Note: the PDK is modified. The flow below ran on IHP SG13G2 with a modified .lib file, in which the cells' delays, pin capacitances and power were randomly rescaled. The results are therefore not those of the original IHP SG13G2. The other PDK files (.lef, .gds, wire RC) are unchanged.

File: config.mk
export PLATFORM = ihp-sg13g2
export DESIGN_NAME = uart_tx_fifo
export DESIGN_NICKNAME = d
export VERILOG_FILES = /design/src/rtl/uart_pkg.sv /design/src/rtl/uart_fifo_mem.sv /design/src/rtl/uart_tx_fifo.sv
export SDC_FILE = /design/constraint.sdc
export NUM_CORES = 1
export LEC_CHECK = 0
export BUFFER_PORTS_ARGS = -buffer_cell sg13g2_buf_4
export CORE_ASPECT_RATIO = 1.25
export CORE_MARGIN = 24
export CORE_UTILIZATION = 45
export DETAILED_ROUTE_END_ITERATION = 6
export GPL_TIMING_DRIVEN = 1
export LIB_FILES = /design/modified/sg13g2_stdcell_typ_1p20V_25C.lib
export RECOVER_POWER = 50
export SETUP_SLACK_MARGIN = 0.4
export SYNTH_ARGS = -nofsm -noshare
export SYNTH_HDL_FRONTEND = slang
export SYNTH_SLANG_ARGS = --single-unit
File: constraint.sdc
create_clock -name clk -period 2 [get_ports clk]
set_input_delay 0.1 -clock clk [delete_from_list [all_inputs] [get_ports clk]]
set_output_delay 0.1 -clock clk [all_outputs]
set_load 0.03 [all_outputs]
File: src/rtl/uart_pkg.sv
// Shared UART package.
// Holds the character width, the default transmit-buffer depth and the
// FIFO status bundle that the controller packs into its status word.
package uart_pkg;

  localparam int UART_DLEN = 8;
  localparam int TXB_DEPTH = 16;

  // Status bundle for the controller's status word.
  // The field order is fixed because the controller packs it into a register.
  typedef struct packed {
    logic overflow;
    logic underflow;
    logic empty;
    logic afull;
    logic full;
  } uart_fifo_status_t;

endpackage

File: src/rtl/uart_fifo_mem.sv
// Simple dual-port register array: one synchronous write port and one
// asynchronous read port. The contents are not reset. The tx buffer uses it,
// and the rx buffer will reuse it.
// Ports:
//   clk            write clock
//   we             write enable
//   waddr / wdata  write index and write data
//   raddr          read index
//   rdata          combinational read data, mem[raddr]
module uart_fifo_mem #(
  parameter int DLEN  = 8,
  parameter int DEPTH = 16,
  localparam int AW   = $clog2(DEPTH)
) (
  input  logic            clk,
  input  logic            we,
  input  logic [AW-1:0]   waddr,
  input  logic [DLEN-1:0] wdata,
  input  logic [AW-1:0]   raddr,
  output logic [DLEN-1:0] rdata
);

  logic [DLEN-1:0] mem [DEPTH];

  always_ff @(posedge clk) begin
    if (we) begin
      mem[waddr] <= wdata;
    end
  end

  assign rdata = mem[raddr];

endmodule

File: src/rtl/uart_tx_fifo.sv
// UART transmit buffer.
// Sits between the AXI-lite UART controller and the serializer. It is a
// power-of-two circular buffer with first-word fall-through output.
// Ports:
//   clk, rstn                    clock and synchronous active-low reset
//   i_clr                        synchronous flush of contents and sticky flags
//   i_s_tvalid/o_s_tready/i_s_tdata  upstream byte stream from the controller
//   o_m_tvalid/i_m_tready/o_m_tdata  downstream byte stream to the serializer
//   o_full, o_empty, o_afull     occupancy flags
//   o_count                      occupancy, 0..DEPTH
//   o_overflow, o_underflow      sticky error flags
//
// Handshake: a byte moves on a stream only in a cycle where valid and ready
// are both 1. The source holds data stable while valid is 1 and ready is 0.
// Both ready and valid are decoded from registered pointers only, so neither
// of them depends combinationally on the opposite port.
module uart_tx_fifo
  import uart_pkg::*;
#(
  parameter int DLEN      = UART_DLEN,
  parameter int DEPTH     = TXB_DEPTH,
  parameter int AFULL_LVL = DEPTH - 2,
  localparam int AW       = $clog2(DEPTH)
) (
  input  logic            clk,
  input  logic            rstn,
  input  logic            i_clr,
  input  logic            i_s_tvalid,
  output logic            o_s_tready,
  input  logic [DLEN-1:0] i_s_tdata,
  output logic            o_m_tvalid,
  input  logic            i_m_tready,
  output logic [DLEN-1:0] o_m_tdata,
  output logic            o_full,
  output logic            o_empty,
  output logic            o_afull,
  output logic [AW:0]     o_count,
  output logic            o_overflow,
  output logic            o_underflow
);

  localparam logic [AW:0] AFULL_THR = (AW+1)'(AFULL_LVL);
  localparam logic [AW:0] PTR_ONE   = (AW+1)'(1);

  // Each pointer has one extra wrap bit above the index bits.
  logic [AW:0] wptr, rptr, count;
  logic        ovf_q, udf_q;
  logic        full, empty;
  logic        push, pop;
  logic        mem_we;

  uart_fifo_status_t status;

  assign empty = (wptr == rptr);
  assign full  = (wptr[AW] != rptr[AW]) && (wptr[AW-1:0] == rptr[AW-1:0]);

  assign push = i_s_tvalid & ~full;
  assign pop  = i_m_tready & ~empty;

  // A byte offered during a flush or reset cycle is discarded.
  // The write is gated here so that no stale write lands in the array.
  assign mem_we = push & rstn & ~i_clr;

  always_ff @(posedge clk) begin
    if (!rstn || i_clr) begin
      wptr  <= '0;
      rptr  <= '0;
      count <= '0;
      ovf_q <= 1'b0;
      udf_q <= 1'b0;
    end else begin
      if (push) wptr <= wptr + PTR_ONE;
      if (pop)  rptr <= rptr + PTR_ONE;
      case ({push, pop})
        2'b10:   count <= count + PTR_ONE;
        2'b01:   count <= count - PTR_ONE;
        default: count <= count;
      endcase
      if (i_s_tvalid && full)  ovf_q <= 1'b1;
      if (i_m_tready && empty) udf_q <= 1'b1;
    end
  end

  uart_fifo_mem #(
    .DLEN  (DLEN),
    .DEPTH (DEPTH)
  ) u_mem (
    .clk   (clk),
    .we    (mem_we),
    .waddr (wptr[AW-1:0]),
    .wdata (i_s_tdata),
    .raddr (rptr[AW-1:0]),
    .rdata (o_m_tdata)
  );

  always_comb begin
    status           = '0;
    status.overflow  = ovf_q;
    status.underflow = udf_q;
    status.empty     = empty;
    status.afull     = (count >= AFULL_THR);
    status.full      = full;
  end

  assign o_full      = status.full;
  assign o_empty     = status.empty;
  assign o_afull     = status.afull;
  assign o_overflow  = status.overflow;
  assign o_underflow = status.underflow;
  assign o_count     = count;
  assign o_s_tready  = ~status.full;
  assign o_m_tvalid  = ~status.empty;

endmodule
File: ihp-sg13g2_excerpts/config.mk
# Excerpt of ihp-sg13g2/config.mk
# The design's config.mk overrides what is set with ?=.
export DONT_USE_CELLS += \
sg13g2_lgcp_1 \
sg13g2_sighold \
sg13g2_slgcp_1 \
sg13g2_dfrbp_2
export MIN_ROUTING_LAYER    ?= Metal2
export MAX_ROUTING_LAYER    ?= Metal5
File: ihp-sg13g2_excerpts/tech.lef
# Excerpt of ihp-sg13g2/lef/sg13g2_tech.lef
LAYER Metal1
  TYPE ROUTING ;
  DIRECTION HORIZONTAL ;
  PITCH 0.42 ;
  WIDTH 0.16 ;
END Metal1
LAYER Metal2
  TYPE ROUTING ;
  DIRECTION VERTICAL ;
  PITCH 0.48 ;
  WIDTH 0.20 ;
END Metal2
LAYER Metal3
  TYPE ROUTING ;
  DIRECTION HORIZONTAL ;
  PITCH 0.42 ;
  WIDTH 0.20 ;
END Metal3
LAYER Metal4
  TYPE ROUTING ;
  DIRECTION VERTICAL ;
  PITCH 0.48 ;
  WIDTH 0.20 ;
END Metal4
LAYER Metal5
  TYPE ROUTING ;
  DIRECTION HORIZONTAL ;
  PITCH 0.42 ;
  WIDTH 0.20 ;
END Metal5
# Excerpt of ihp-sg13g2/lef/sg13g2_stdcell.lef
SITE CoreSite
  CLASS CORE ;
  SIZE 0.48 BY 3.78 ;
END CoreSite
File: ihp-sg13g2_excerpts/setRC.tcl
# Excerpt of ihp-sg13g2/setRC.tcl
# kohm/um and pF/um, for estimates until the routed wires are extracted.
set_layer_rc -layer Metal2 -resistance 2.53519E-03 -capacitance 1.69121E-04
set_layer_rc -layer Metal3 -resistance 1.54329E-03 -capacitance 1.82832E-04
set_layer_rc -layer Metal4 -resistance 6.31424E-04 -capacitance 1.66454E-04
set_layer_rc -layer Metal5 -resistance 6.84051E-04 -capacitance 8.57431E-05
set_wire_rc -signal -resistance 2.07259E-03 -capacitance 1.73072E-04
set_wire_rc -clock -resistance 2.48603E-03 -capacitance 1.44812E-04
File: ihp-sg13g2_excerpts/modified/cells.lib
/* modified .lib (not the original values) */
/* An excerpt, not the whole library; the values are the modified ones that the flow read. It holds,
   for a selection of cell families, the type with the most total area after synthesis (run 1). It
   also covers part of the worst setup path after synthesis (run 1). Delay tables are given for some
   arcs of that path, cut to the rows and columns near its slews and loads. Where several tables fit
   an arc's edges, the slowest sets its delay; tables that set no delay on this path are left out.
   The other tables are samples, cut to their first index points. Everything else is left out. */
/* /design/modified/sg13g2_stdcell_typ_1p20V_25C.lib (modified) */
library (sg13g2_stdcell_typ_1p20V_25C) {
  delay_model : table_lookup;
  capacitive_load_unit (1,pf);
  leakage_power_unit : "1pW";
  time_unit : "1ns";
  voltage_unit : "1V";
  nom_voltage : 1.2;
  power_lut_template (POWER_7x7ds1) {
    variable_1 : input_transition_time;
    variable_2 : total_output_net_capacitance;
  }
  lu_table_template (TIMING_DELAY_7x7ds1) {
    variable_1 : input_net_transition;
    variable_2 : total_output_net_capacitance;
  }
  power_lut_template (passive_POWER_7x1ds1) {
    variable_1 : input_transition_time;
  }
  cell (sg13g2_a21oi_1) {
    area : 9.072;
    cell_leakage_power : 99.595;
    pin (Y) {
      direction : "output";
      function : "!((A1*A2)+B1)";
      timing () {
        related_pin : "A2";
        timing_sense : negative_unate;
        timing_type : combinational;
        cell_fall (TIMING_DELAY_7x7ds1) {
          index_1 ("0.3294, 0.6408");
          index_2 ("0.001, 0.0234");
          values ( \
            "0.140165, 0.310896", \
            "0.182774, 0.410339" \
          );
        }
      }
    }
    pin (A1) {
      direction : "input";
      capacitance : 0.00346601;
    }
    pin (A2) {
      direction : "input";
      capacitance : 0.00350691;
    }
    pin (B1) {
      direction : "input";
      capacitance : 0.00331003;
    }
  }
  cell (sg13g2_and4_1) {
    area : 14.5152;
    cell_leakage_power : 132.161;
    pin (X) {
      direction : "output";
      function : "(A*B*C*D)";
      timing () {
        related_pin : "A";
        timing_sense : positive_unate;
        timing_type : combinational;
        cell_rise (TIMING_DELAY_7x7ds1) {
          index_1 ("0.0186, 0.0966, 0.174");
          index_2 ("0.001, 0.0234, 0.039");
          values ( \
            "0.100129, 0.173052, 0.213152", \
            "0.126597, 0.200123, 0.240152", \
            "0.148214, 0.222548, 0.262843" \
          );
        }
      }
    }
    pin (A) {
      direction : "input";
      capacitance : 0.00296221;
    }
    pin (B) {
      direction : "input";
      capacitance : 0.00311974;
    }
    pin (C) {
      direction : "input";
      capacitance : 0.00311399;
    }
    pin (D) {
      direction : "input";
      capacitance : 0.00312394;
    }
  }
  cell (sg13g2_buf_1) {
    area : 7.2576;
    cell_leakage_power : 95.9758;
    pin (X) {
      direction : "output";
      function : "A";
      timing () {
        related_pin : "A";
        timing_sense : positive_unate;
        timing_type : combinational;
        cell_rise (TIMING_DELAY_7x7ds1) {
          index_1 ("0.0186, 0.0966");
          index_2 ("0.001, 0.0234, 0.039");
          values ( \
            "0.0392637, 0.0910989, 0.125524", \
            "0.0655497, 0.11789, 0.152371" \
          );
        }
      }
      internal_power () {
        related_pin : "A";
        rise_power (POWER_7x7ds1) {
          index_1 ("0.0186, 0.0966, 0.174");
          index_2 ("0.001, 0.0234");
          values ( \
            "0.00817162, 0.00875792", \
            "0.00778356, 0.00826413", \
            "0.00783789, 0.00819043" \
          );
        }
      }
    }
    pin (A) {
      direction : "input";
      capacitance : 0.00316875;
    }
  }
  cell (sg13g2_dfrbpq_1) {
    area : 48.9888;
    cell_leakage_power : 393.097;
    pin (Q) {
      direction : "output";
      function : "IQ";
      timing () {
        related_pin : "CLK";
        timing_sense : non_unate;
        timing_type : rising_edge;
        cell_rise (TIMING_DELAY_7x7ds1) {
          index_1 ("0.0186, 0.0966");
          index_2 ("0.0234, 0.039");
          values ( \
            "0.245927, 0.294008", \
            "0.288269, 0.336479" \
          );
        }
      }
    }
    pin (CLK) {
      direction : "input";
      capacitance : 0.00379446;
      internal_power () {
        rise_power (passive_POWER_7x1ds1) {
          index_1 ("0.0186, 0.0966");
          values ( \
            "0.0186691, 0.0180162" \
          );
        }
      }
    }
    pin (D) {
      direction : "input";
      capacitance : 0.00194488;
    }
    pin (RESET_B) {
      direction : "input";
      capacitance : 0.00696872;
    }
    ff (IQ,IQN) {
      clear : "RESET_B'";
      clocked_on : "CLK";
      next_state : "D";
    }
  }
  cell (sg13g2_inv_1) {
    area : 5.4432;
    cell_leakage_power : 45.3623;
    pin (Y) {
      direction : "output";
      function : "!(A)";
      timing () {
        related_pin : "A";
        timing_sense : negative_unate;
        timing_type : combinational;
        cell_rise (TIMING_DELAY_7x7ds1) {
          index_1 ("0.0186, 0.0966, 0.174");
          index_2 ("0.001, 0.0234");
          values ( \
            "0.0193308, 0.0798031", \
            "0.0374434, 0.119736", \
            "0.0464917, 0.151368" \
          );
        }
      }
    }
    pin (A) {
      direction : "input";
      capacitance : 0.00324022;
    }
  }
  cell (sg13g2_mux2_1) {
    area : 18.144;
    cell_leakage_power : 209.388;
    pin (X) {
      direction : "output";
      function : "(!S*A0)+(S*A1)";
      timing () {
        related_pin : "A0";
        timing_sense : positive_unate;
        timing_type : combinational;
        cell_rise (TIMING_DELAY_7x7ds1) {
          index_1 ("0.0186, 0.0966");
          index_2 ("0.001, 0.0234");
          values ( \
            "0.0800954, 0.151691", \
            "0.1161, 0.188033" \
          );
        }
      }
      internal_power () {
        related_pin : "S";
        rise_power (POWER_7x7ds1) {
          index_1 ("0.0186, 0.0966, 0.174");
          index_2 ("0.001, 0.0234");
          values ( \
            "0.0135244, 0.0140915", \
            "0.0133883, 0.0139266", \
            "0.0133418, 0.0137746" \
          );
        }
      }
    }
    pin (A0) {
      direction : "input";
      capacitance : 0.00336447;
    }
    pin (A1) {
      direction : "input";
      capacitance : 0.00349038;
    }
    pin (S) {
      direction : "input";
      capacitance : 0.00611088;
    }
  }
  cell (sg13g2_nand4_1) {
    area : 10.8864;
    cell_leakage_power : 68.6788;
    pin (Y) {
      direction : "output";
      function : "!(A*B*C*D)";
      timing () {
        related_pin : "C";
        timing_sense : negative_unate;
        timing_type : combinational;
        cell_fall (TIMING_DELAY_7x7ds1) {
          index_1 ("0.0966, 0.174, 0.3294");
          index_2 ("0.001, 0.0234");
          values ( \
            "0.103792, 0.284231", \
            "0.121535, 0.310038", \
            "0.147745, 0.356391" \
          );
        }
      }
    }
    pin (A) {
      direction : "input";
      capacitance : 0.00301458;
    }
    pin (B) {
      direction : "input";
      capacitance : 0.00316086;
    }
    pin (C) {
      direction : "input";
      capacitance : 0.00318052;
    }
    pin (D) {
      direction : "input";
      capacitance : 0.00314931;
    }
  }
  cell (sg13g2_nor2_1) {
    area : 7.2576;
    cell_leakage_power : 83.7527;
    pin (Y) {
      direction : "output";
      function : "!(A+B)";
      timing () {
        related_pin : "B";
        timing_sense : negative_unate;
        timing_type : combinational;
        cell_rise (TIMING_DELAY_7x7ds1) {
          index_1 ("0.0966, 0.174, 0.3294, 0.6408");
          index_2 ("0.001, 0.0234, 0.039, 0.0648");
          values ( \
            "0.0682324, 0.23773, 0.343256, 0.517325", \
            "0.0826888, 0.276645, 0.383677, 0.557663", \
            "0.102418, 0.344993, 0.463091, 0.642611", \
            "0.128978, 0.447711, 0.593677, 0.798445" \
          );
        }
      }
    }
    pin (A) {
      direction : "input";
      capacitance : 0.00367922;
    }
    pin (B) {
      direction : "input";
      capacitance : 0.00353206;
    }
  }
  cell (sg13g2_o21ai_1) {
    area : 9.072;
    cell_leakage_power : 124.107;
    pin (Y) {
      direction : "output";
      function : "!((A1+A2)*B1)";
      timing () {
        related_pin : "A1";
        timing_sense : negative_unate;
        timing_type : combinational;
        cell_rise (TIMING_DELAY_7x7ds1) {
          index_1 ("0.0186, 0.0966");
          index_2 ("0.001, 0.0234");
          values ( \
            "0.0768677, 0.257171", \
            "0.109651, 0.294437" \
          );
        }
      }
    }
    pin (A1) {
      direction : "input";
      capacitance : 0.00320297;
    }
    pin (A2) {
      direction : "input";
      capacitance : 0.00317357;
    }
    pin (B1) {
      direction : "input";
      capacitance : 0.00304915;
    }
  }
  cell (sg13g2_or3_1) {
    area : 12.7008;
    cell_leakage_power : 78.0307;
    pin (X) {
      direction : "output";
      function : "(A+B+C)";
      timing () {
        related_pin : "A";
        timing_sense : positive_unate;
        timing_type : combinational;
        cell_rise (TIMING_DELAY_7x7ds1) {
          index_1 ("0.0186, 0.0966, 0.174");
          index_2 ("0.001, 0.0234, 0.039");
          values ( \
            "0.0697209, 0.142773, 0.18998", \
            "0.113877, 0.187355, 0.234519", \
            "0.143898, 0.218555, 0.265678" \
          );
        }
      }
    }
    pin (A) {
      direction : "input";
      capacitance : 0.00272394;
    }
    pin (B) {
      direction : "input";
      capacitance : 0.00265401;
    }
    pin (C) {
      direction : "input";
      capacitance : 0.00252323;
    }
  }
  cell (sg13g2_tiehi) {
    area : 7.2576;
    cell_leakage_power : 27.2911;
    pin (L_HI) {
      direction : "output";
      function : "1";
    }
  }
  cell (sg13g2_xnor2_1) {
    area : 14.5152;
    cell_leakage_power : 183.081;
    pin (Y) {
      direction : "output";
      function : "!(A^B)";
      timing () {
        related_pin : "B";
        timing_sense : positive_unate;
        timing_type : combinational;
        when : "A";
        cell_rise (TIMING_DELAY_7x7ds1) {
          index_1 ("0.0966, 0.174");
          index_2 ("0.001, 0.0234");
          values ( \
            "0.119394, 0.200708", \
            "0.144798, 0.227176" \
          );
        }
      }
    }
    pin (A) {
      direction : "input";
      capacitance : 0.00562179;
    }
    pin (B) {
      direction : "input";
      capacitance : 0.00508831;
    }
  }
}
Results with the modified .lib:
# [Use of the excerpt's cells after synthesis (run 1)]
[synth_cell_usage] cell="dfrbpq_1" count=149 total_area_um2=7299.3
[synth_cell_usage] cell="mux2_1" count=139 total_area_um2=2522.0
[synth_cell_usage] cell="buf_1" count=33 total_area_um2=239.5
[synth_cell_usage] cell="nand4_1" count=12 total_area_um2=130.6
[synth_cell_usage] cell="nor2_1" count=18 total_area_um2=130.6
[synth_cell_usage] cell="xnor2_1" count=7 total_area_um2=101.6
[synth_cell_usage] cell="a21oi_1" count=9 total_area_um2=81.6
[synth_cell_usage] cell="and4_1" count=5 total_area_um2=72.6
[synth_cell_usage] cell="o21ai_1" count=8 total_area_um2=72.6
[synth_cell_usage] cell="inv_1" count=8 total_area_um2=43.5
[synth_cell_usage] cell="or3_1" count=3 total_area_um2=38.1
[synth_cell_usage] cell="tiehi" count=1 total_area_um2=7.3
[synth_cell_usage] cell="types not in the excerpt (17)" count=114 total_area_um2=2237.0
[synth_cell_usage] cell="total" count=506 total_area_um2=12976.5

# [Cell delays on the worst setup path before layout (run 1)]
# Ideal clock, no wire load.
[synth_path_start] path_kind="reg2reg" launch_clock_arrival_ns=0.0000
[synth_path_arcs] cell="dfrbpq_1" arc="CLK -> Q" edges="rise -> rise" in_slew_ns=0.0000 fanout=7 load_cap_pF=0.0270 arc_delay_ns=0.2468 t_out_ns=0.2468
[synth_path_arcs] cell="xnor2_1" arc="B -> Y" edges="rise -> rise" in_slew_ns=0.1303 fanout=2 load_cap_pF=0.0065 arc_delay_ns=0.1504 t_out_ns=0.3972
[synth_path_arcs] cell="nand4_1" arc="C -> Y" edges="rise -> fall" in_slew_ns=0.1183 fanout=4 load_cap_pF=0.0129 arc_delay_ns=0.2056 t_out_ns=0.6028
[synth_path_arcs] cell="nor2_1" arc="B -> Y" edges="fall -> rise" in_slew_ns=0.1801 fanout=3 load_cap_pF=0.0369 arc_delay_ns=0.3721 t_out_ns=0.9749
[synth_path_arcs] cell="a21oi_1" arc="A2 -> Y" edges="rise -> fall" in_slew_ns=0.3783 fanout=1 load_cap_pF=0.0034 arc_delay_ns=0.1664 t_out_ns=1.1413
[synth_path_arcs] cell="nor2_1" arc="B -> Y" edges="fall -> rise" in_slew_ns=0.1010 fanout=1 load_cap_pF=0.0019 arc_delay_ns=0.0762 t_out_ns=1.2175
[synth_capture] arrival_time_ns=1.2175 required_time_ns=1.8570 setup_slack_ns=0.6395

Results with the modified .lib:
==> flow_summary.json, run 1 <==
{
  "grt_max_degree": 17,
  "fmax_mhz": 623,
  "switching_share_pct": 12.7,
  "hp-class": "input pin to flip-flop",
  "max-vdd-ir-drop_v": 0.00670,
  "synth_mux_area_share_pct": 31.2,
  "grt_usage_pct": 6.74,
  "routed_wl_um": 23400,
  "syn_to_final_growth_pct": 26.1,
  "p_switching_mw": 1.58,
  "status": "complete, but fails checks",
  "h-tree-depth": 5,
  "dieArea_um2": 47500,
  "dr.pass1.iters": 4,
  "clk_path_buf_depth": 3,
  "ys_seq_area_share_pct": 56.3,
  "wl_per_cell_um": 30.2,
  "grt_first_pass_wirelength_um": 36300,
  "grt_pass1_vias": 5089,
  "pwr-share-comb_pct": 4.0,
  "finalPower_mw": 12.4,
  "viasPerCell": 5.93,
  "gp_congestion": 0.494,
  "die_h_um": 238,
  "maxCapViolCount": 0,
  "finalHoldViolations": 0,
  "path_clk_slew_ns": 0.02,
  "grt-ovfl-total": 0,
  "ys.flop_type": "dfrbpq_1",
  "power.leakage_nw": 473,
  "drv_fanout": 1,
  "antenna_found_initial": 0,
  "fin_util_pct": 58.3,
  "tns_ns": 0,
  "worst_slack_ns": 0.395,
  "die_w_um": 200,
  "placed_cells": 688,
  "io_pins": 33,
  "nNetsFinal": 780,
  "numCtsBuffers": 49,
  "drc": 0,
  "placement_rows": 49,
  "initial_core_util_pct": 46.2,
  "critPathLaunchType": "flip-flop",
  "cts.sink_count": 149,
  "finalSetupViolCount": 0,
  "tapCellCount": 0,
  "power_density_nw_per_um2": 760,
  "cp_data_required_time_ns": 2.19,
  "internal_power_mw": 10.9,
  "critPathKind": "flip-flop to flip-flop",
  "ys_ff_latch": 149,
  "rsz0062_at_grt": "false",
  "tightestPinTransition_ns": 0.503,
  "synth_comb_area_leader": "multiplexers",
  "relSlewSlack_pct": 79.9,
  "fin_crit_ns": 1.61,
  "synth-simple-area-share_pct": 6.05,
  "num_vias": 4602,
  "avgSynthCellArea_um2": 25.6,
  "drive_above_1_share_pct": 13.3,
  "synth_cell_types": 29,
  "seqPwrFrac_pct": 56.8,
  "core_area_um2": 28100,
  "fin_skew_ns": 0.00283,
  "cts_root_buffer": "buf_8",
  "portBuffers": 32,
  "drv_slew": 0,
  "syn_area_um2": 13000,
  "fin_crit_sh_pct": 80.3,
  "crit_path_max_fanout": 8,
  "cts_tree": "done",
  "fin_cells": 776,
  "fill_cells": 1383,
  "pre_cts_slack_ns": 0.0879,
  "clk_latency_ns": 0.33,
  "failed_checks": "max-fanout violations",
  "p_clk_share_pct": 39.2,
  "endpoint_kind": "flip-flop",
  "rrSetupSlack_ns": 0.39,
  "antennaDiodeCount": 0,
  "drtAntennaViolNets": 0,
  "dp_hpwl_um": 16700,
  "post_synth_xor_area_fraction_pct": 0.895,
  "ys_warn_count": 1,
  "drt_iter0_drc": 196,
  "arrival_ns": 1.80,
  "synth_compound_area_share_pct": 2.08,
  "netlist_instances": 506
}
==> worst max-delay path: stages (launching register included) <==
cell	delay, ns
dfrbpq_1	0.26
xnor2_1	0.17
and4_1	0.21
a21oi_1	0.14
buf_1	0.12
nand3_1	0.05
buf_1	0.27
mux2_1	0.25
==> power by group through the flow <==
stage / combinational, mW / clock, mW / sequential [mW]
2_1_floorplan: 0.343 / 0 / 7.09
6_report: 0.502 / 4.88 / 7.06
3_3_place_gp: 0.482 / 0 / 7.10
3_5_place_dp: 0.485 / 0 / 7.10
5_1_grt: 0.541 / 5.04 / 7.06
4_1_cts: 0.509 / 4.91 / 7.06
==> cells in the mapped netlist (all sizes together), types with 5 or more instances <==
cell,count,area [um2]
a21oi,13,140
and2,5,45.4
and4,5,72.6
buf,51,408
dfrbpq,149,7300
inv,8,43.5
mux2,139,2520
mux4,40,1520
nand2,11,79.8
nand2b,6,54.4
nand3,12,109
nand4,12,131
nor2,18,131
o21ai,8,72.6
xnor2,7,102
==> metrics by stage <==
stage,hold WS (ns),area (um2)
after floorplan,0.252,14100
after global placement,0.299,14500
after detailed placement,0.302,14500
after CTS,0.134,16500
after global routing,0.146,16400
final,0.138,16400
==> registers in the layout, summed over array words and instances (netlist names), named ones only <==
signal       flops
rptr             5
u_mem.mem      128
wptr             5
o_underflow      1
o_count          5
o_overflow       1
==> what timing repair did <==
action	4_1_cts	5_1_grt
setup endpoints to repair	64	57
pin swaps	6	2
cloned	0	0
resized for setup	8	9
hold endpoints to repair	21	0
setup buffers	14	5
hold buffers	9	0
==> area by class of cell <==
cell class,count,area [um2],area share (%)
Clock buffer,60,1600,9.80
Inverter,8,43.5,0.266
Multi-Input combinational cell,297,5210,31.8
Sequential cell,149,7300,44.6
Tie cell,149,1080,6.61
Timing Repair Buffer,113,1120,6.86
==> worst paths after layout <==
kind	from	depth (start not counted)	to
max	wptr[0]	7	u_mem.mem[8][1]
min	i_s_tvalid	4	o_overflow
min reg2reg	o_underflow	2	o_underflow
max reg2reg	wptr[0]	7	u_mem.mem[8][1]
==> cells by family (layout without fill, tap and decap cells) <==
logic type,count (synthesis),count (layout)
compound gates,26,26
xor+xnor,8,8
buf+inv,59,181
flops,149,149
mux,179,179
other cells,1,149
simple gates,84,84
==> cell usage in the layout, fill, tap and decap left out, types with 9 or more instances in the layout <==
master / netlist / routed
a21oi_1: 9 / 11
buf_1: 33 / 67
buf_16: 0 / 16
buf_2: 17 / 23
buf_4: 1 / 23
buf_8: 0 / 35
dfrbpq_1: 149 / 147
dlygate4sd3_1: 0 / 9
mux2_1: 139 / 139
mux4_1: 40 / 40
nand2_1: 11 / 11
nand3_1: 12 / 12
nand4_1: 12 / 12
nor2_1: 18 / 18
tiehi: 1 / 149
==> layer usage <==
layer	wire [um]	share of wire, %	track usage [%]
Metal2	12700	54	16.7
Metal3	9870	42	10.5
Metal4	819	3.5	0.354
Metal5	0	0	0
Note: power is estimated with default switching activity, not from simulation.
==> run 2, diff against run 1 <==
--- a/config.mk
+++ b/config.mk
@@ -5,6 +5,7 @@
 export SDC_FILE = /design/constraint.sdc
 export NUM_CORES = 1
 export LEC_CHECK = 0
+export ABC_AREA = 1
 export BUFFER_PORTS_ARGS = -buffer_cell sg13g2_buf_4
 export CORE_ASPECT_RATIO = 1.25
 export CORE_MARGIN = 24
==> constraint.sdc (replaced) <==
create_clock -name clk -period 1.6 [get_ports clk]
set_input_delay 0.08 -clock clk [delete_from_list [all_inputs] [get_ports clk]]
set_output_delay 0.08 -clock clk [all_outputs]
set_load 0.03 [all_outputs]
Results with the modified .lib:
==> run 2 against run 1 <==
  * The run still ends with max-fanout violations unresolved
  * Via count rose by 51%
  * Highest routed layer unchanged
  * Register-to-register slack worse by 0.36 ns
  * Count of clock-buffer cells in the layout is 2 higher
  * Routed wire length up 24%
  * Flip-flop and latch count unchanged
  * Clock skew increased by 0.0080 ns
  * Synthesized area increased by 1.9%
  * Power increased by 26%
  * Sequential power grew 25%
  * Critical path depth grew 13
  * Largest power group unchanged
  * Worst hold slack lost 0.12 ns
  * Critical endpoint is now wptr[2]
==> flow_summary.json, run 2 <==
{
  "cts_tree": "done",
  "cts_root_buffer": "buf_8",
  "grt_first_pass_wirelength_um": 44100,
  "gp_congestion": 0.481,
  "seqPwrFrac_pct": 56.5,
  "maxCapViolCount": 0,
  "synth_top_cell_by_area": "dfrbpq_1",
  "switching_share_pct": 13.2,
  "antennaDiodeCount": 0,
  "tightestPinTransition_ns": 0.407,
  "drtAntennaViolNets": 0,
  "placed_cells": 1101,
  "postPlaceCellArea_um2": 15200,
  "drt_iter0_drc": 363,
  "largest_reg_flops": 128,
  "fmax_mhz": 640,
  "pwr-share-comb_pct": 4.2,
  "fin_area_um2": 19300,
  "critPathKind": "flip-flop to flip-flop",
  "ys_warn_count": 1,
  "synth_area_leaders": "dfrbpq_1 (55%), o21ai_1 (13%), nand2_1 (12%), nand3_1 (6.9%), inv_1 (3.0%)",
  "power.leakage_nw": 458,
  "rrSetupSlack_ns": 0.04,
  "die_w_um": 201,
  "relSlewSlack_pct": 83.8,
  "arrival_ns": 1.76,
  "reg2reg_depth": 20,
  "layout_commonest_cell": "o21ai_1",
  "grt_max_degree": 17,
  "largest_register": "u_mem.mem",
  "routed_wl_um": 29000,
  "internal_power_mw": 13.6,
  "finalHoldViolations": 0,
  "grt-ovfl-total": 0,
  "hold_path_startpoint": "i_m_tready",
  "power_density_nw_per_um2": 810,
  "drv_slew": 0,
  "viasPerCell": 5.43,
  "syn_to_final_growth_pct": 46.0,
  "fin_crit_sh_pct": 97.6,
  "worst_slack_ns": 0.0379,
  "numCtsBuffers": 49,
  "yosysMostFrequentCell": "nand2_1",
  "p_clk_share_pct": 39.3,
  "clk_latency_ns": 0.33,
  "rsz0062_at_grt": "true",
  "portBuffers": 32,
  "cp_data_required_time_ns": 1.80,
  "dp_hpwl_um": 19100,
  "p_switching_mw": 2.07,
  "drive_above_1_share_pct": 26.3,
  "initial_core_util_pct": 45.7,
  "die_h_um": 240,
  "seq_area_um2": 7320,
  "syn_area_um2": 13200,
  "fill_cells": 1358,
  "multi_input_area_um2": 5330,
  "rr_startpoint": "wptr[1]",
  "crit_path_max_fanout": 4,
  "endpoint_kind": "flip-flop",
  "placement_rows": 50,
  "avgSynthCellArea_um2": 15.1,
  "grt_pass1_vias": 6791,
  "critPathLaunchType": "flip-flop",
  "dieArea_um2": 48200,
  "synth_cell_types": 21,
  "num_vias": 6970,
  "nNetsFinal": 1285,
  "max-vdd-ir-drop_v": 0.0141,
  "synth_commonest_cells": "nand2_1 (218), o21ai_1 (187), dfrbpq_1 (149)",
  "drv_fanout": 1,
  "r2r-end": "wptr[2]",
  "fin_skew_ns": 0.0108,
  "ys.flop_type": "dfrbpq_1",
  "drc": 0,
  "tapCellCount": 0,
  "hp-class": "input pin to flip-flop",
  "core_area_um2": 28900,
  "failed_checks": "max-fanout violations",
  "fin_crit_ns": 1.56,
  "netlist_instances": 876,
  "ys_ff_latch": 149,
  "wl_per_cell_um": 22.6,
  "fin_cells": 1283,
  "h-tree-depth": 5,
  "grt_usage_pct": 7.96,
  "pre_cts_slack_ns": 0.0885,
  "worst_hold_slack_ns": 0.0221,
  "finalSetupViolCount": 0,
  "layout_common_cells": "o21ai_1 (187), tiehi (149), nand2_1 (141)",
  "antenna_found_initial": 0,
  "min_to": "o_underflow",
  "path_clk_slew_ns": 0.02,
  "cts.sink_count": 149,
  "hold_path_depth": 5,
  "synth_top_area_share_pct": 55.2,
  "finalPower_mw": 15.6,
  "ys_seq_area_share_pct": 55.2,
  "clk_path_buf_depth": 3,
  "io_pins": 33,
  "dr.pass1.iters": 4,
  "status": "complete, but fails checks"
}
[run 2: cell types whose count changed after synthesis, sizes merged, moves of 5 or more]
cell,before,now
and2,5,0
and4,5,0
inv,8,86
mux2,139,0
mux4,40,0
nand2,11,236
nand2b,6,26
nand3,12,101
nand4,12,1
nor2,18,13
o21ai,8,187
[run 2: area by class of cell]
class / instances / area share [%]
clock buffers: 62 / 8.38
inverters: 86 / 2.89
tie cells: 149 / 5.60
multi-input cells: 589 / 27.6
flip-flops and latches: 149 / 37.9
repair buffers: 248 / 17.6
[run 2: repair_timing]
item	4_1_cts	5_1_grt
endpoints found under the setup margin	149	157
gates resized for setup	164	118
setup buffers	91	26
pin swaps	31	55
hold buffers	3	0
hold endpoints to repair	4	0
[run 2: power by group through the flow]
stage	sequential [mW]	combinational, mW	clock, mW
finish	8.82	0.662	6.14
global route	8.83	0.712	6.38
CTS	8.82	0.584	6.19
detailed placement	8.88	0.513	0
global placement	8.88	0.509	0
floorplan	8.87	0.320	0
[run 2: per-layer routing]
layer	wire length [um]	GRT usage [%]
Metal5	0	0
Metal3	11600	12.0
Metal4	1320	0.325
Metal2	16100	20.4
[run 2: through the flow]
step / utilization, % / setup TNS (ns)
after global placement: 52.5 / 0
after detailed placement: 52.5 / 0
after global routing: 66.7 / -0.125
after CTS: 63.4 / 0
after floorplan: - / 0
final: 66.7 / 0
[run 2: cell families (layout without fill, tap and decap cells)]
group,count (synthesis),after routing,share of synthesized area (%)
AO/OA/AOI/OAI,200,200,13.8
XOR/XNOR,6,6,0.659
buffers and inverters,137,396,6.81
flip-flops,149,149,55.2
other,1,149,0.0549
AND/OR/NAND/NOR,383,383,23.5
[run 2: how the worst max path moves through the flow]
stage | cells after the start | start | endpoint | slack, ns
floorplan | 15 | rptr[0] | o_count[4] | 0.05
global placement | 15 | wptr[1] | u_mem.mem[5][4] | 0.14
detailed placement | 15 | wptr[1] | u_mem.mem[5][1] | 0.09
CTS | 10 | flip-flop | o_m_tdata[0] | 0.16
global route | 20 | wptr[1] | wptr[2] | -0.07
finish | 20 | wptr[1] | wptr[2] | 0.04
[run 2: worst max-delay path, stage by stage (launching register included)]
cell      delay, ns
dfrbpq_2       0.25
inv_4          0.04
buf_1          0.05
buf_1          0.05
buf_1          0.05
buf_1          0.05
buf_1          0.05
buf_1          0.05
buf_1          0.05
buf_1          0.05
buf_2          0.07
buf_2          0.07
buf_2          0.06
buf_2          0.06
buf_2          0.06
buf_2          0.06
buf_1          0.05
buf_1          0.05
o21ai_1        0.12
nand3_1        0.10
inv_1          0.04
==> run 3, diff against run 2 <==
--- a/config.mk
+++ b/config.mk
@@ -5,7 +5,6 @@
 export SDC_FILE = /design/constraint.sdc
 export NUM_CORES = 1
 export LEC_CHECK = 0
-export ABC_AREA = 1
 export BUFFER_PORTS_ARGS = -buffer_cell sg13g2_buf_4
 export CORE_ASPECT_RATIO = 1.25
 export CORE_MARGIN = 24
Results with the modified .lib:
==> run 3 against run 2 <==
  * The flow still finishes with violations (max-fanout violations)
  * Flip-flop and latch count did not move
  * Worst hold slack gained 0.058 ns
  * Sequential share of layout area grew 3.8 points
  * Power up 0.13%
  * Clock skew up 0.0049 ns
  * Register-to-register slack improved by 0.15 ns
  * Non-clock buffer count decreased by 74
  * Final cell count decreased by 35%
  * Via count fell by 29%
  * Worst setup slack improved by 0.15 ns
  * Routed wire length shrank 15%
  * Count of clock-buffer cells in the layout unchanged
  * Largest cell class unchanged
==> flow_summary.json, run 3 (synthesis gave the netlist of run 1 again) <==
{
  "fin_skew_ns": 0.0157,
  "nNetsFinal": 841,
  "cts_root_buffer": "buf_8",
  "status": "complete, but fails checks",
  "grt_pass1_vias": 5305,
  "tns_ns": 0,
  "drtAntennaViolNets": 0,
  "die_h_um": 238,
  "arrival_ns": 1.60,
  "wl_metal2_um": 14200,
  "cts_tree": "done",
  "antennaDiodeCount": 0,
  "dp_hpwl_um": 16800,
  "maxCapViolCount": 0,
  "largest_register": "u_mem.mem",
  "grt.busiest_layer": "Metal2",
  "placement_rows": 49,
  "routed_wl_um": 24700,
  "seq_area_um2": 7320,
  "grt_use_metal4_pct": 0.0908,
  "drc": 0,
  "grt-ovfl-total": 0,
  "drive_above_1_share_pct": 19.8,
  "gr-usage-metal3_pct": 10.5,
  "power_density_nw_per_um2": 893,
  "multi_input_area_um2": 5260,
  "viasPerCell": 5.88,
  "grt_use_metal2_pct": 18.3,
  "initial_core_util_pct": 46.2,
  "core_area_um2": 28100,
  "numCtsBuffers": 49,
  "fin_crit_ns": 1.41,
  "drv_fanout": 1,
  "tightestPinTransition_ns": 0.498,
  "fin_crit_sh_pct": 88.2,
  "crit_path_max_fanout": 8,
  "antenna_found_initial": 0,
  "metal4WireLength_um": 535,
  "rsz0062_at_grt": "true",
  "io_pins": 33,
  "num_vias": 4937,
  "portBuffers": 32,
  "finalPower_mw": 15.6,
  "clk_path_buf_depth": 3,
  "wl_per_cell_um": 29.4,
  "drv_slew": 0,
  "drt_iter0_drc": 220,
  "h-tree-depth": 5,
  "relSlewSlack_pct": 80.1,
  "grt_usage_pct": 7.03,
  "hp-class": "input pin to flip-flop",
  "dieArea_um2": 47500,
  "grt_max_degree": 17,
  "largest_reg_flops": 128,
  "failed_checks": "max-fanout violations",
  "clk_latency_ns": 0.34,
  "critPathLaunchType": "flip-flop",
  "fill_cells": 1318,
  "critPathKind": "flip-flop to flip-flop",
  "cts.sink_count": 149,
  "layout_commonest_cell": "tiehi",
  "dr_wl_metal3_um": 9920,
  "syn_to_final_growth_pct": 35.0,
  "finalSetupViolCount": 0,
  "dr.pass1.iters": 5,
  "fin_util_pct": 62.4,
  "max-vdd-ir-drop_v": 0.0149,
  "layout_common_cells": "tiehi (149), dfrbpq_1 (140), mux2_1 (138)",
  "die_w_um": 200,
  "gp_congestion": 0.486,
  "fmax_mhz": 708,
  "grt_first_pass_wirelength_um": 37800,
  "endpoint_kind": "flip-flop",
  "finalHoldViolations": 0,
  "power.leakage_nw": 462,
  "path_clk_slew_ns": 0.02,
  "cp_data_required_time_ns": 1.79,
  "tapCellCount": 0
}
## run 3: path summary, 6_finish.rpt
kind | start | endpoint | slack, ns | cells after the start
max | rptr[2] | u_mem.mem[8][7] | 0.19 | 7
min | i_s_tdata[1] | u_mem.mem[11][1] | 0.08 | 3
max reg2reg | rptr[2] | u_mem.mem[8][7] | 0.19 | 7
min reg2reg | o_overflow | o_overflow | 0.34 | 2
## run 3: worst max-delay path: stages, from the launching register on
cell	delay (ns)
dfrbpq_1	0.22
xnor2_1	0.14
and4_1	0.20
buf_1	0.08
a21oi_2	0.14
nand3_1	0.08
buf_2	0.19
mux2_1	0.22
## run 3: final cells by class
class / count / share of cell area (%)
Timing Repair Buffer: 174 / 12.6
Inverter: 8 / 0.248
Tie cell: 149 / 6.17
Clock buffer: 62 / 9.24
Multi-Input combinational cell: 297 / 30.0
Sequential cell: 149 / 41.7
## run 3: layer usage
layer | up-vias | share of wire, %
Metal3 | 93 | 40
Metal1 | 2531 | -
Metal4 | 0 | 2.2
Metal5 | - | 0
Metal2 | 2313 | 58
## run 3: what timing repair did
item | in CTS | in global routing
pin swaps | 24 | 20
resized for setup | 111 | 35
setup buffers | 46 | 20
hold buffers | 7 | 0
setup endpoints to repair | 160 | 160
hold endpoints to repair | 12 | 0
## run 3: where the power goes
| group | switching (mW) | internal, mW | total (mW) |
|---|---|---|---|
| Clock | 1.68 | 4.46 | 6.14 |
| Combinational | 0.283 | 0.401 | 0.685 |
| Sequential | 0.0473 | 8.78 | 8.83 |
| Total | 2.01 | 13.6 | 15.6 |
## run 3: stage by stage
| stage | hold slack [ns] | area (um2) | cells | setup WS (ns) |
|---|---|---|---|---|
| floorplan | 0.232 | 14100 | 654 | 0.330 |
| global placement | 0.278 | 14700 | 704 | 0.0569 |
| detailed placement | 0.279 | 14700 | 704 | 0.0411 |
| CTS | 0.0323 | 17400 | 819 | 0.210 |
| global route | 0.0520 | 17500 | 839 | 0.0859 |
| finish | 0.0804 | 17500 | 839 | 0.188 |
